## src/rtl/ram_pkg.sv

```systemverilog
// Shared types, default parameters and the byte-lane merge helper for ram_dp_be.
package ram_pkg;

  typedef enum logic {RAM_INIT, RAM_READY} ram_state_e;

  localparam int unsigned DEF_ADDR_WIDTH   = 4;
  localparam int unsigned DEF_DATA_WIDTH   = 16;
  localparam int unsigned DEF_BYTE_WIDTH   = 8;
  localparam int unsigned DEF_RD_LATENCY   = 1;
  localparam bit          DEF_CLEAR_ON_RST = 1'b1;

  // Widest word be_merge can handle; callers zero-extend into it and truncate back.
  localparam int unsigned MERGE_WIDTH = 256;
  localparam int unsigned MERGE_IDX_W = $clog2(MERGE_WIDTH);

  // Enabled lanes take din, the rest keep old_word; be bit k covers lane k.
  function automatic logic [MERGE_WIDTH-1:0] be_merge(
    input logic [MERGE_WIDTH-1:0] old_word,
    input logic [MERGE_WIDTH-1:0] din,
    input logic [MERGE_WIDTH-1:0] be,
    input int unsigned            byte_width
  );
    logic [MERGE_WIDTH-1:0] res;
    res = old_word;
    for (int unsigned i = 0; i < MERGE_WIDTH; i++) begin
      if (be[MERGE_IDX_W'(i / byte_width)]) begin
        res[MERGE_IDX_W'(i)] = din[MERGE_IDX_W'(i)];
      end
    end
    return res;
  endfunction

endpackage

```

## src/rtl/ram_rd_pipe.sv

```systemverilog
// Read-data output pipeline: one or two register stages carrying data plus valid,
// flushed synchronously by rst. Data registers only load on valid so rd_dout holds.
module ram_rd_pipe
  import ram_pkg::*;
#(
  parameter int unsigned DATA_WIDTH = DEF_DATA_WIDTH,
  parameter int unsigned RD_LATENCY = DEF_RD_LATENCY
) (
  input  logic                  clk,
  input  logic                  rst,
  input  logic                  in_valid,
  input  logic [DATA_WIDTH-1:0] in_data,
  output logic                  out_valid,
  output logic [DATA_WIDTH-1:0] out_data
);

  logic                  s1_valid;
  logic [DATA_WIDTH-1:0] s1_data;

  always_ff @(posedge clk) begin
    if (rst) begin
      s1_valid <= 1'b0;
      s1_data  <= '0;
    end else begin
      s1_valid <= in_valid;
      if (in_valid) s1_data <= in_data;
    end
  end

  if (RD_LATENCY == 1) begin : g_lat1
    assign out_valid = s1_valid;
    assign out_data  = s1_data;
  end else if (RD_LATENCY == 2) begin : g_lat2
    logic                  s2_valid;
    logic [DATA_WIDTH-1:0] s2_data;

    always_ff @(posedge clk) begin
      if (rst) begin
        s2_valid <= 1'b0;
        s2_data  <= '0;
      end else begin
        s2_valid <= s1_valid;
        if (s1_valid) s2_data <= s1_data;
      end
    end

    assign out_valid = s2_valid;
    assign out_data  = s2_data;
  end else begin : g_bad_latency
    $error("ram_rd_pipe: RD_LATENCY must be 1 or 2");
    assign out_valid = 1'b0;
    assign out_data  = '0;
  end

endmodule

```

## src/rtl/ram_dp_be.sv

```systemverilog
// Simple dual-port RAM with byte enables, write-first collision forwarding,
// 1/2-cycle registered read and an optional post-reset clear sequence.
module ram_dp_be
  import ram_pkg::*;
#(
  parameter int unsigned ADDR_WIDTH   = DEF_ADDR_WIDTH,
  parameter int unsigned DATA_WIDTH   = DEF_DATA_WIDTH,
  parameter int unsigned BYTE_WIDTH   = DEF_BYTE_WIDTH,
  parameter int unsigned RD_LATENCY   = DEF_RD_LATENCY,
  parameter bit          CLEAR_ON_RST = DEF_CLEAR_ON_RST
) (
  input  logic                             clk,
  input  logic                             rst,
  input  logic                             we,
  input  logic [DATA_WIDTH/BYTE_WIDTH-1:0] wr_be,
  input  logic [ADDR_WIDTH-1:0]            wr_addr,
  input  logic [DATA_WIDTH-1:0]            wr_din,
  input  logic                             re,
  input  logic [ADDR_WIDTH-1:0]            rd_addr,
  output logic [DATA_WIDTH-1:0]            rd_dout,
  output logic                             rd_valid,
  output logic                             busy
);

  localparam int unsigned DEPTH = 2 ** ADDR_WIDTH;

  if (BYTE_WIDTH == 0 || DATA_WIDTH % BYTE_WIDTH != 0 || DATA_WIDTH > MERGE_WIDTH)
  begin : g_bad_width
    $error("ram_dp_be: DATA_WIDTH must be a nonzero multiple of BYTE_WIDTH, at most %0d",
           MERGE_WIDTH);
  end

  logic [DATA_WIDTH-1:0] mem [DEPTH];

  ram_state_e            state, state_next;
  logic [ADDR_WIDTH-1:0] clr_cnt;
  logic                  clr_we_c;
  logic                  wr_en_c;
  logic                  rd_en_c;
  logic [DATA_WIDTH-1:0] wr_word_c;
  logic [DATA_WIDTH-1:0] rd_word_c;

  // State, clear counter and busy flag
  always_ff @(posedge clk) begin
    if (rst) begin
      state   <= CLEAR_ON_RST ? RAM_INIT : RAM_READY;
      clr_cnt <= '0;
      busy    <= CLEAR_ON_RST;
    end else begin
      state <= state_next;
      busy  <= (state_next == RAM_INIT);
      if (clr_we_c) clr_cnt <= clr_cnt + ADDR_WIDTH'(1);
    end
  end

  // Next state and port gating; user traffic only reaches memory in RAM_READY
  always_comb begin
    state_next = state;
    clr_we_c   = 1'b0;
    wr_en_c    = 1'b0;
    rd_en_c    = 1'b0;
    case (state)
      RAM_INIT: begin
        clr_we_c = !rst;
        if (clr_cnt == ADDR_WIDTH'(DEPTH - 1)) state_next = RAM_READY;
      end
      RAM_READY: begin
        wr_en_c = we && !rst;
        rd_en_c = re && !rst;
      end
      default: state_next = RAM_READY;
    endcase
  end

  // The merged write word doubles as the forwarded word on an address collision
  assign wr_word_c = DATA_WIDTH'(be_merge(MERGE_WIDTH'(mem[wr_addr]), MERGE_WIDTH'(wr_din),
                                          MERGE_WIDTH'(wr_be), BYTE_WIDTH));
  assign rd_word_c = (wr_en_c && (wr_addr == rd_addr)) ? wr_word_c : mem[rd_addr];

  always_ff @(posedge clk) begin
    if (clr_we_c) begin
      mem[clr_cnt] <= '0;
    end else if (wr_en_c) begin
      mem[wr_addr] <= wr_word_c;
    end
  end

  ram_rd_pipe #(
    .DATA_WIDTH (DATA_WIDTH),
    .RD_LATENCY (RD_LATENCY)
  ) u_rd_pipe (
    .clk       (clk),
    .rst       (rst),
    .in_valid  (rd_en_c),
    .in_data   (rd_word_c),
    .out_valid (rd_valid),
    .out_data  (rd_dout)
  );

endmodule

```

## config.mk

```make
export PLATFORM = ihp-sg13g2
export DESIGN_NAME = ram_dp_be
export DESIGN_NICKNAME = d
export VERILOG_FILES = /design/src/rtl/ram_pkg.sv /design/src/rtl/ram_rd_pipe.sv /design/src/rtl/ram_dp_be.sv
export SDC_FILE = /design/constraint.sdc
export NUM_CORES = 1
export LEC_CHECK = 0
export ABC_CLOCK_PERIOD_IN_PS = 2100
export BUFFER_PORTS_ARGS = -buffer_cell sg13g2_buf_2
export CELL_PAD_IN_SITES_DETAIL_PLACEMENT = 1
export CELL_PAD_IN_SITES_GLOBAL_PLACEMENT = 1
export CORE_ASPECT_RATIO = 2
export CORE_UTILIZATION = 30
export DETAILED_ROUTE_END_ITERATION = 12
export GPL_ROUTABILITY_DRIVEN = 0
export PLACE_DENSITY = 0.56
export SYNTH_ARGS = -nofsm -noshare
export SYNTH_HDL_FRONTEND = slang
export SYNTH_SLANG_ARGS = --single-unit
```

## constraint.sdc

```tcl
create_clock -name clk -period 2.1 [get_ports clk]
set_clock_uncertainty 0.1 [all_clocks]
set_input_delay 0.105 -clock clk [delete_from_list [all_inputs] [get_ports clk]]
set_output_delay 0.105 -clock clk [all_outputs]
set_load 0.02 [all_outputs]
```

==> flow_summary.yaml, run 1 <==
power_and_ir_drop:
  switchingPower_mw: 2.09
  vdd_ir_drop_max_mv: 10.1
  p_leak_nw: 3620
  power_density_nw_per_um2: 399
  clkPwrFrac_pct: 39.5
  comb_power_share_pct: 5.3
  seqPwrFrac_pct: 55.2
  internal_power_mw: 11.0
  p_sw_share_pct: 16.0
outcome:
  status: "complete, no violations"
cells_and_area:
  areaGrowthSynthToFinish_pct: 19.6
  fin_cells: 1800
  finalInstanceArea_um2: 32700
  antenna_cells: 0
  post-route-util_pct: 36.3
  drive_gt1_share_pct: 11.4
  nNetsFinal: 1826
  final_cell_mix: "nand2_1 (284), o21ai_1 (284), dfrbpq_1 (279), tiehi (279), mux4_1 (136)"
floorplan:
  io_pins: 48
  start_util_pct: 30.3
  fp.dieW_um: 249
  die_area_um2: 115000
  n_tap_cell: 0
  core_region_area_um2: 90200
  placementRows: 112
  die_height_um: 462
min_path:
  min_path_type: "primary input to register"
  worstHoldEndpoint: "clr_cnt[2]"
  min_path_cells: 3
  hold_start: "rst"
sta:
  tightest_slew_ns: 0.701
  period_share_pct: 91.7
  drv_fanout: 0
  slew_violations: 0
  setup_violations: 0
  slew_headroom_pct: 72.1
  setup_tns_ns: 0
  rsz0062_at_grt: "false"
  setup_slack_ns: 0.174
  hold_violations: 0
  fmax_mhz: 519
  fin_crit_ns: 1.93
route:
  vias: 11792
  antenna_left: 0
  totalWireLength_mm: 71.5
  drcViolationCount: 0
  vias_per_cell: 6.55
  wl_per_cell_um: 39.7
  drt-initial-drc-count: 675
  first_pass_iters: 5
yosys:
  syn_area_um2: 27400
  ys_seq_elements: 279
  ys_seq_area_share_pct: 50.0
  synth_cell_types: 32
  syn_inst: 1347
  yosys_warnings: 1
  avgSynthCellArea_um2: 20.3
  yosys_most_used_dff: "dfrbpq_1"
global_routing:
  gr-usage-all-layers_pct: 8.13
  first_global_vias: 11970
  overflow: 0
  grt_max_degree: 9
  antenna_found_initial: 0
  grt_pass1_wl_mm: 102
setup_path:
  cp-start-kind: "register"
  crit_family: "buffers and inverters"
  slowest_delay_ns: 0.25
  crit_path_end_kind: "register"
  arrival_ns: 1.97
  reg2reg_depth: 8
  reg2reg_slack_ns: 0.17
  timing.critical_path.buf_inv: 4
  crit_chain: "nand3b_1 > buf_2 > buf_2 > o21ai_1 > nand2_1 > buf_8 > buf_1 > o21ai_1"
  reg2reg_from: "state"
  path_class: "register to register"
  rr_endpoint: "mem[13][15]"
  cp.required_ns: 2.14
  critical_path_peak_fanout: 8
  crit_path_top_delay_cell: "nand2_1"
run:
  drv_cap: 0
clocking:
  clkTransAtPathRegs_ns: 0.03
  insertion_delay_ns: 0.28
  clock_path_buffers: 3
  clock-root-buffer: "buf_16"
  clock_sinks: 279
  cts_made_buffers: 44
  cts_tree: "built"
  htreeDepth: 3
placement:
  placedCellCount: 1748
  dpl.hpwl_mm: 56.6
  io_buffers: 47
  place_ws_ns: 0.0453
  place_area_um2: 30500
-- power groups by stage --
stage / Combinational (mW) / Sequential (mW) / Clock, mW
3_5_place_dp: 0.679 / 7.27 / 0
2_1_floorplan: 0.526 / 7.26 / 0
5_1_grt: 0.731 / 7.21 / 5.39
3_3_place_gp: 0.678 / 7.27 / 0
6_report: 0.690 / 7.21 / 5.15
4_1_cts: 0.682 / 7.21 / 5.19
-- cell type report --
| cell class | instances | area (um^2) |
|---|---|---|
| multi-input combinational | 902 | 12200 |
| clock buffer | 49 | 2220 |
| tie | 279 | 2020 |
| timing repair buffer | 268 | 2490 |
| fill | 6131 | 57500 |
| inverter | 22 | 120 |
| clock inverter | 1 | 5.44 |
| sequential | 279 | 13700 |
-- logic make-up after synthesis --
kind of cell / synth area share, %
AND/OR/NAND/NOR: 10.5
AO/OA/AOI/OAI: 12.0
flip-flops: 50.0
multiplexers: 21.7
buffers and inverters: 5.50
XOR/XNOR: 0.318
other: 0.0265
-- what timing repair did --
action                                  4_1_cts  5_1_grt
setup buffers                                 0        1
hold buffers                                  1        0
endpoints found under the hold margin         1        0
endpoints found under the setup margin        0       33
resized for setup                             0        4
-- cells in the mapped netlist (6+ instances only) --
cell type	n	share of area (%)
a21oi_1	29	0.96
a221oi_1	16	0.85
a22oi_1	12	0.48
buf_1	60	1.6
buf_2	55	1.8
buf_4	23	1.2
dfrbpq_1	279	50
inv_1	22	0.44
mux2_1	41	2.7
mux4_1	136	19
nand2_1	286	7.6
nand2_2	8	0.32
nand2b_1	11	0.36
nand3_1	8	0.27
nor2_1	12	0.32
nor2b_1	22	0.73
nor3_1	11	0.36
o21ai_1	284	9.4
xnor2_1	6	0.32
-- stage by stage --
step           power (mW)  hold WS [ns]
4_1_cts              13.1        0.0224
2_1_floorplan        7.79         0.123
6_report             13.1        0.0786
3_5_place_dp         7.95         0.188
5_1_grt              13.3        0.0342
3_3_place_gp         7.95         0.180
-- sequential cells by signal, summed over array words and instances, names as in the netlist --
register             flops
mem                    256
u_rd_pipe.out_data      16
clr_cnt                  4
busy                     1
state                    1
u_rd_pipe.out_valid      1
-- how the worst max path moves through the flow --
stage          startpoint           to  slack [ns]  cells after the start
2_1_floorplan  wr_addr[0]  mem[10][14]        0.65                      9
3_3_place_gp        state  mem[14][10]        0.01                      8
3_5_place_dp        state   mem[14][5]        0.05                      7
4_1_cts             state   mem[14][5]        0.03                      7
5_1_grt             state  mem[13][14]        0.01                      9
6_report            state  mem[13][15]        0.17                      8
-- worst reg2reg max path: stages, from the launching register on --
cell,delay [ns]
dfrbpq_1,0.23
nand3b_1,0.19
buf_2,0.17
buf_2,0.14
o21ai_1,0.23
nand2_1,0.25
buf_8,0.16
buf_1,0.19
o21ai_1,0.13
-- metal layers --
layer | routed length, um | global-route usage, % | share of wire, % | vias to the layer above
Metal5 | 0 | 0 | 0 | -
Metal4 | 1840 | 0.119 | 2.6 | 0
Metal3 | 25800 | 10.4 | 36 | 195
Metal2 | 43900 | 23.3 | 61 | 5741
Metal1 | - | - | - | 5856
Note: power is estimated with default switching activity, not from simulation.
==> run 2: changes to the inputs <==
==> constraint.sdc (replaced) <==
create_clock -name clk -period 2.1 [get_ports clk]
set_clock_uncertainty 0.1 [all_clocks]
set_input_delay 0.21 -clock clk [delete_from_list [all_inputs] [get_ports clk]]
set_output_delay 0.21 -clock clk [all_outputs]
set_load 0.02 [all_outputs]
==> flow_summary.yaml, run 2 (synthesized netlist as in run 1, its figures left out) <==
cells_and_area:
  antenna_cells: 0
  post-route-util_pct: 36.3
  drive_gt1_share_pct: 11.6
  nNetsFinal: 1826
  areaGrowthSynthToFinish_pct: 19.8
  final_common_cell: "nand2_1"
  largest_reg_flops: 256
  fillers: 6123
  top_register: "mem"
  final_cell_mix: "nand2_1 (286), o21ai_1 (284), dfrbpq_1 (279), tiehi (279), mux4_1 (136)"
  finalInstanceArea_um2: 32800
clocking:
  cts_hold_buf: 0
  clock_sinks: 279
  clkTransAtPathRegs_ns: 0.03
  insertion_delay_ns: 0.29
  clock-root-buffer: "buf_16"
  htreeDepth: 3
  cts_made_buffers: 44
  clock_path_buffers: 3
  cts_tree: "built"
sta:
  slew_headroom_pct: 77.5
  tightest_slew_ns: 0.564
  setup_violations: 0
  fin_crit_ns: 1.89
  drv_fanout: 0
  period_share_pct: 90.0
  rsz0062_at_grt: "false"
  slew_violations: 0
  fmax_mhz: 529
  hold_violations: 0
  setup_tns_ns: 0
setup_path:
  crit_path_end_kind: "register"
  cp.required_ns: 2.15
  arrival_ns: 1.94
  critical_path_peak_fanout: 5
  path_class: "register to register"
  cp-start-kind: "register"
route:
  drcViolationCount: 0
  metal3_length_mm: 26.1
  first_pass_iters: 4
  drt-initial-drc-count: 602
  drt-metal2-wl_mm: 40.8
  dr_wl_metal4_mm: 1.63
  vias_per_cell: 6.34
  vias: 11408
  wl_per_cell_um: 38.0
  antenna_left: 0
  totalWireLength_mm: 68.4
placement:
  io_buffers: 47
  place_area_um2: 30500
  dpl.hpwl_mm: 54.0
floorplan:
  start_util_pct: 30.3
  io_pins: 48
  n_tap_cell: 0
  die_area_um2: 115000
  placementRows: 112
  fp.dieW_um: 249
  core_region_area_um2: 90200
  die_height_um: 462
global_routing:
  antenna_found_initial: 0
  grt_pass1_wl_mm: 98.9
  grt_max_degree: 9
  first_global_vias: 12052
  gr-usage-all-layers_pct: 7.85
  overflow: 0
outcome:
  status: "complete, no violations"
min_path:
  min_path_type: "primary input to register"
power_and_ir_drop:
  vdd_ir_drop_max_mv: 8.35
  p_leak_nw: 3630
  power_density_nw_per_um2: 398
run:
  drv_cap: 0
[run 2: cell types whose count changed in the layout (fill, tap and decap cells not counted), sizes merged]
| cell | delta |
|---|---|
| buf | +1 |
| dlygate4sd3 | -1 |
[run 2: worst paths after layout]
kind | start | depth (start not counted) | end | slack (ns)
setup / recovery | state | 7 | mem[15][1] | 0.21
hold / removal | wr_din[7] | 3 | mem[13][7] | 0.08
setup reg to reg | state | 7 | mem[15][1] | 0.21
hold reg to reg | u_rd_pipe.out_data[3] | 2 | u_rd_pipe.out_data[3] | 0.19
[run 2: layout make-up]
class / count / area, um^2 / share of cell area (%)
flip-flops and latches: 279 / 13700 / 41.7
multi-input cells: 902 / 12200 / 37.2
repair buffers: 268 / 2550 / 7.79
clock buffers: 49 / 2220 / 6.78
tie cells: 279 / 2020 / 6.18
inverters: 22 / 120 / 0.365
clock inverters: 1 / 5.44 / 0.0166
[run 2: power by group]
part	internal (mW)	switching [mW]	total (mW)
Combinational	0.369	0.325	0.694
Clock	3.39	1.74	5.14
Sequential	7.20	0.00594	7.21
Total	11.0	2.07	13.0
[run 2: repair_timing]
item / 4_1_cts / 5_1_grt
resized for setup: 0 / 0
setup endpoints to repair: 0 / 7
setup buffers: 0 / 2
[run 2: routing by layer]
metal	global-route usage, %	up-vias	part of all wire [%]
Metal1	-	5850	-
Metal2	21.4	5411	60
Metal3	10.7	147	38
Metal4	0.326	0	2.4
Metal5	0	-	0
[run 2: worst max-delay path, stage by stage (launching register included)]
cell,delay [ns]
dfrbpq_1,0.22
nand3b_1,0.25
buf_1,0.17
o21ai_1,0.22
nand2b_1,0.45
buf_1,0.21
nand2_1,0.08
o21ai_1,0.06
[run 2: stage by stage]
stage	setup slack, ns	cells	hold slack (ns)	power [mW]
after CTS	0.129	1798	0.0351	13.1
after global placement	0.0590	1748	0.179	7.95
after global routing	0.0776	1800	0.0459	13.3
after floorplan	0.547	1625	0.172	7.79
final	0.210	1800	0.0766	13.0
after detailed placement	0.0653	1748	0.186	7.95
==> run 3: changes to the inputs <==
ABC_CLOCK_PERIOD_IN_PS = 1750   (was 2100)
PLACE_DENSITY = 0.55   (was 0.56)
SYNTH_HIERARCHICAL = 1   (was default)
clock period = 1.75 ns   (was 2.1 ns; I/O delays follow)
==> flow_summary.yaml, run 3 <==
power_and_ir_drop:
  vdd_ir_drop_max_mv: 6.72
  p_sw_share_pct: 17.1
  p_leak_nw: 4100
  internal_power_mw: 13.3
  seqPwrFrac_pct: 54.2
  clkPwrFrac_pct: 38.6
  comb_power_share_pct: 7.2
  switchingPower_mw: 2.75
  power_density_nw_per_um2: 457
floorplan:
  placementRows: 118
  die_height_um: 483
  io_pins: 48
  start_util_pct: 30.2
  n_tap_cell: 0
  core_region_area_um2: 99800
  fp.dieW_um: 259
  die_area_um2: 125000
yosys:
  ys_seq_area_share_pct: 45.4
  post-synth-top-area-fraction_pct: 45.4
  syn_area_um2: 30100
  synth_area_leaders: "dfrbpq_1 (45%), mux4_1 (13%), nand2b_1 (9.0%), o21ai_1 (8.8%), mux2_1 (4.0%)"
  yosys.area_share.simple_pct: 13.8
  synth-compound-area-share_pct: 12.5
  avgSynthCellArea_um2: 20.1
  yosys_most_used_dff: "dfrbpq_1"
  yosysMostFrequentCell: "nand2b_1"
  synth_mux_area_share_pct: 17.4
  synth_comb_area_leader: "multiplexers"
  ys_seq_elements: 279
  yosys_warnings: 4
  yosysTopAreaCell: "dfrbpq_1"
  synth_xor_area_share_pct: 0.337
  syn_inst: 1497
  synth_cell_types: 38
  synthTopCellsByCount: "nand2b_1 (298), o21ai_1 (292), dfrbpq_1 (279)"
cells_and_area:
  top_register: "mem"
  antenna_cells: 0
  areaGrowthSynthToFinish_pct: 16.8
  final_common_cell: "nand2b_1"
  largest_reg_flops: 256
  nNetsFinal: 1998
  fin_cells: 1972
  final_cell_mix: "nand2b_1 (297), o21ai_1 (292), dfrbpq_1 (279), tiehi (279), buf_1 (124)"
  fillers: 6834
  drive_gt1_share_pct: 14.6
sta:
  fmax_mhz: 595
  drv_fanout: 0
  slew_violations: 0
  hold_violations: 0
  holdWs_ns: 0.0671
  slew_headroom_pct: 82.7
  tightest_slew_ns: 0.433
  period_share_pct: 96.1
  setup_tns_ns: 0
  rsz0062_at_grt: "false"
  setup_violations: 0
  fin_crit_ns: 1.68
clocking:
  clock-root-buffer: "buf_16"
  insertion_delay_ns: 0.28
  cts_hold_buf: 0
  clock_sinks: 279
  clock_path_buffers: 3
  cts_tree: "built"
  htreeDepth: 3
  clkTransAtPathRegs_ns: 0.03
  cts_made_buffers: 44
placement:
  dpl.hpwl_mm: 65.9
  placedCellCount: 1914
  io_buffers: 47
outcome:
  status: "complete, no violations"
setup_path:
  critical_path_peak_fanout: 8
  cp-start-kind: "primary input"
  arrival_ns: 1.74
  cp.required_ns: 1.80
  path_class: "primary input to register"
  reg2reg_slack_ns: 0.12
  crit_path_end_kind: "register"
min_path:
  min_path_type: "primary input to register"
route:
  first_pass_iters: 5
  drcViolationCount: 0
  wl_per_cell_um: 42.5
  drt-initial-drc-count: 728
  vias: 12917
  totalWireLength_mm: 83.9
  antenna_left: 0
  vias_per_cell: 6.55
global_routing:
  first_global_vias: 13527
  overflow: 0
  grt_max_degree: 9
  antenna_found_initial: 0
  gr-usage-all-layers_pct: 8.74
  grt_pass1_wl_mm: 119
run:
  drv_cap: 0
[run 3: cell count changes in the layout (fill, tap and decap cells not counted), sizes merged, moves of 13 or more]
| cell | change |
|---|---|
| nand2b | +287 |
| nand2 | -258 |
| buf | +68 |
| mux4 | -30 |
| a22oi | +28 |
| mux2 | +26 |
| nor2 | +23 |
| a21o | +13 |
[run 3: power groups by stage]
stage	Combinational (mW)	Clock [mW]	Sequential (mW)
5_1_grt	1.23	6.50	8.72
3_3_place_gp	1.14	0	8.79
6_report	1.15	6.21	8.72
4_1_cts	1.14	6.27	8.72
2_1_floorplan	0.905	0	8.78
3_5_place_dp	1.14	0	8.79
[run 3: timing repair]
item / in CTS / in global routing
hold endpoints to repair: 0 / 0
setup endpoints to repair: 5 / 49
setup buffers: 2 / 6
resized for setup: 0 / 4
pin swaps: 2 / 5
[run 3: kinds of logic after synthesis]
group / count (synthesis)
buffers and inverters: 198
other: 2
AO/OA/AOI/OAI: 387
multiplexers: 173
flip-flops: 279
AND/OR/NAND/NOR: 451
XOR/XNOR: 7
[run 3: path summary, 6_finish.rpt]
kind,from,depth (start not counted),end
min reg2reg,u_rd_pipe/out_data[15],2,u_rd_pipe/out_data[15]
min,rst,3,clr_cnt[0]
max,wr_addr[2],10,mem[2][12]
max reg2reg,state,9,mem[0][12]
[run 3: critical path, stage by stage]
cell      delay (ns)
buf_2           0.08
buf_16          0.09
buf_1           0.22
inv_2           0.13
nand4_1         0.28
a221oi_1        0.28
buf_2           0.18
buf_4           0.15
nand2b_1        0.10
o21ai_1         0.05
[run 3: layer usage]
| layer | up-vias | routed length (um) | GRT usage [%] |
|---|---|---|---|
| Metal4 | 4 | 3680 | 0.560 |
| Metal1 | 6323 | - | - |
| Metal5 | - | 35 | 0 |
| Metal2 | 6236 | 48200 | 23.5 |
| Metal3 | 354 | 32000 | 11.9 |
[run 3: cell type report]
| class | instances | area, um^2 | share of cell area, % |
|---|---|---|---|
| tie | 279 | 2020 | 5.76 |
| sequential | 279 | 13700 | 38.8 |
| clock buffer | 49 | 2220 | 6.32 |
| inverter | 10 | 59.9 | 0.170 |
| clock inverter | 1 | 5.44 | 0.0155 |
| timing repair buffer | 336 | 3910 | 11.1 |
| multi-input combinational | 1018 | 13300 | 37.8 |
[run 3: through the flow]
step	util [%]	setup slack, ns	instance area, um^2	power, mW
after floorplan	-	0.307	32100	9.68
after global placement	32.9	-0.194	32900	9.93
after detailed placement	32.9	-0.234	32900	9.93
after CTS	35.2	0.0129	35100	16.1
after global routing	35.3	0.00522	35200	16.5
final	35.3	0.0680	35200	16.1
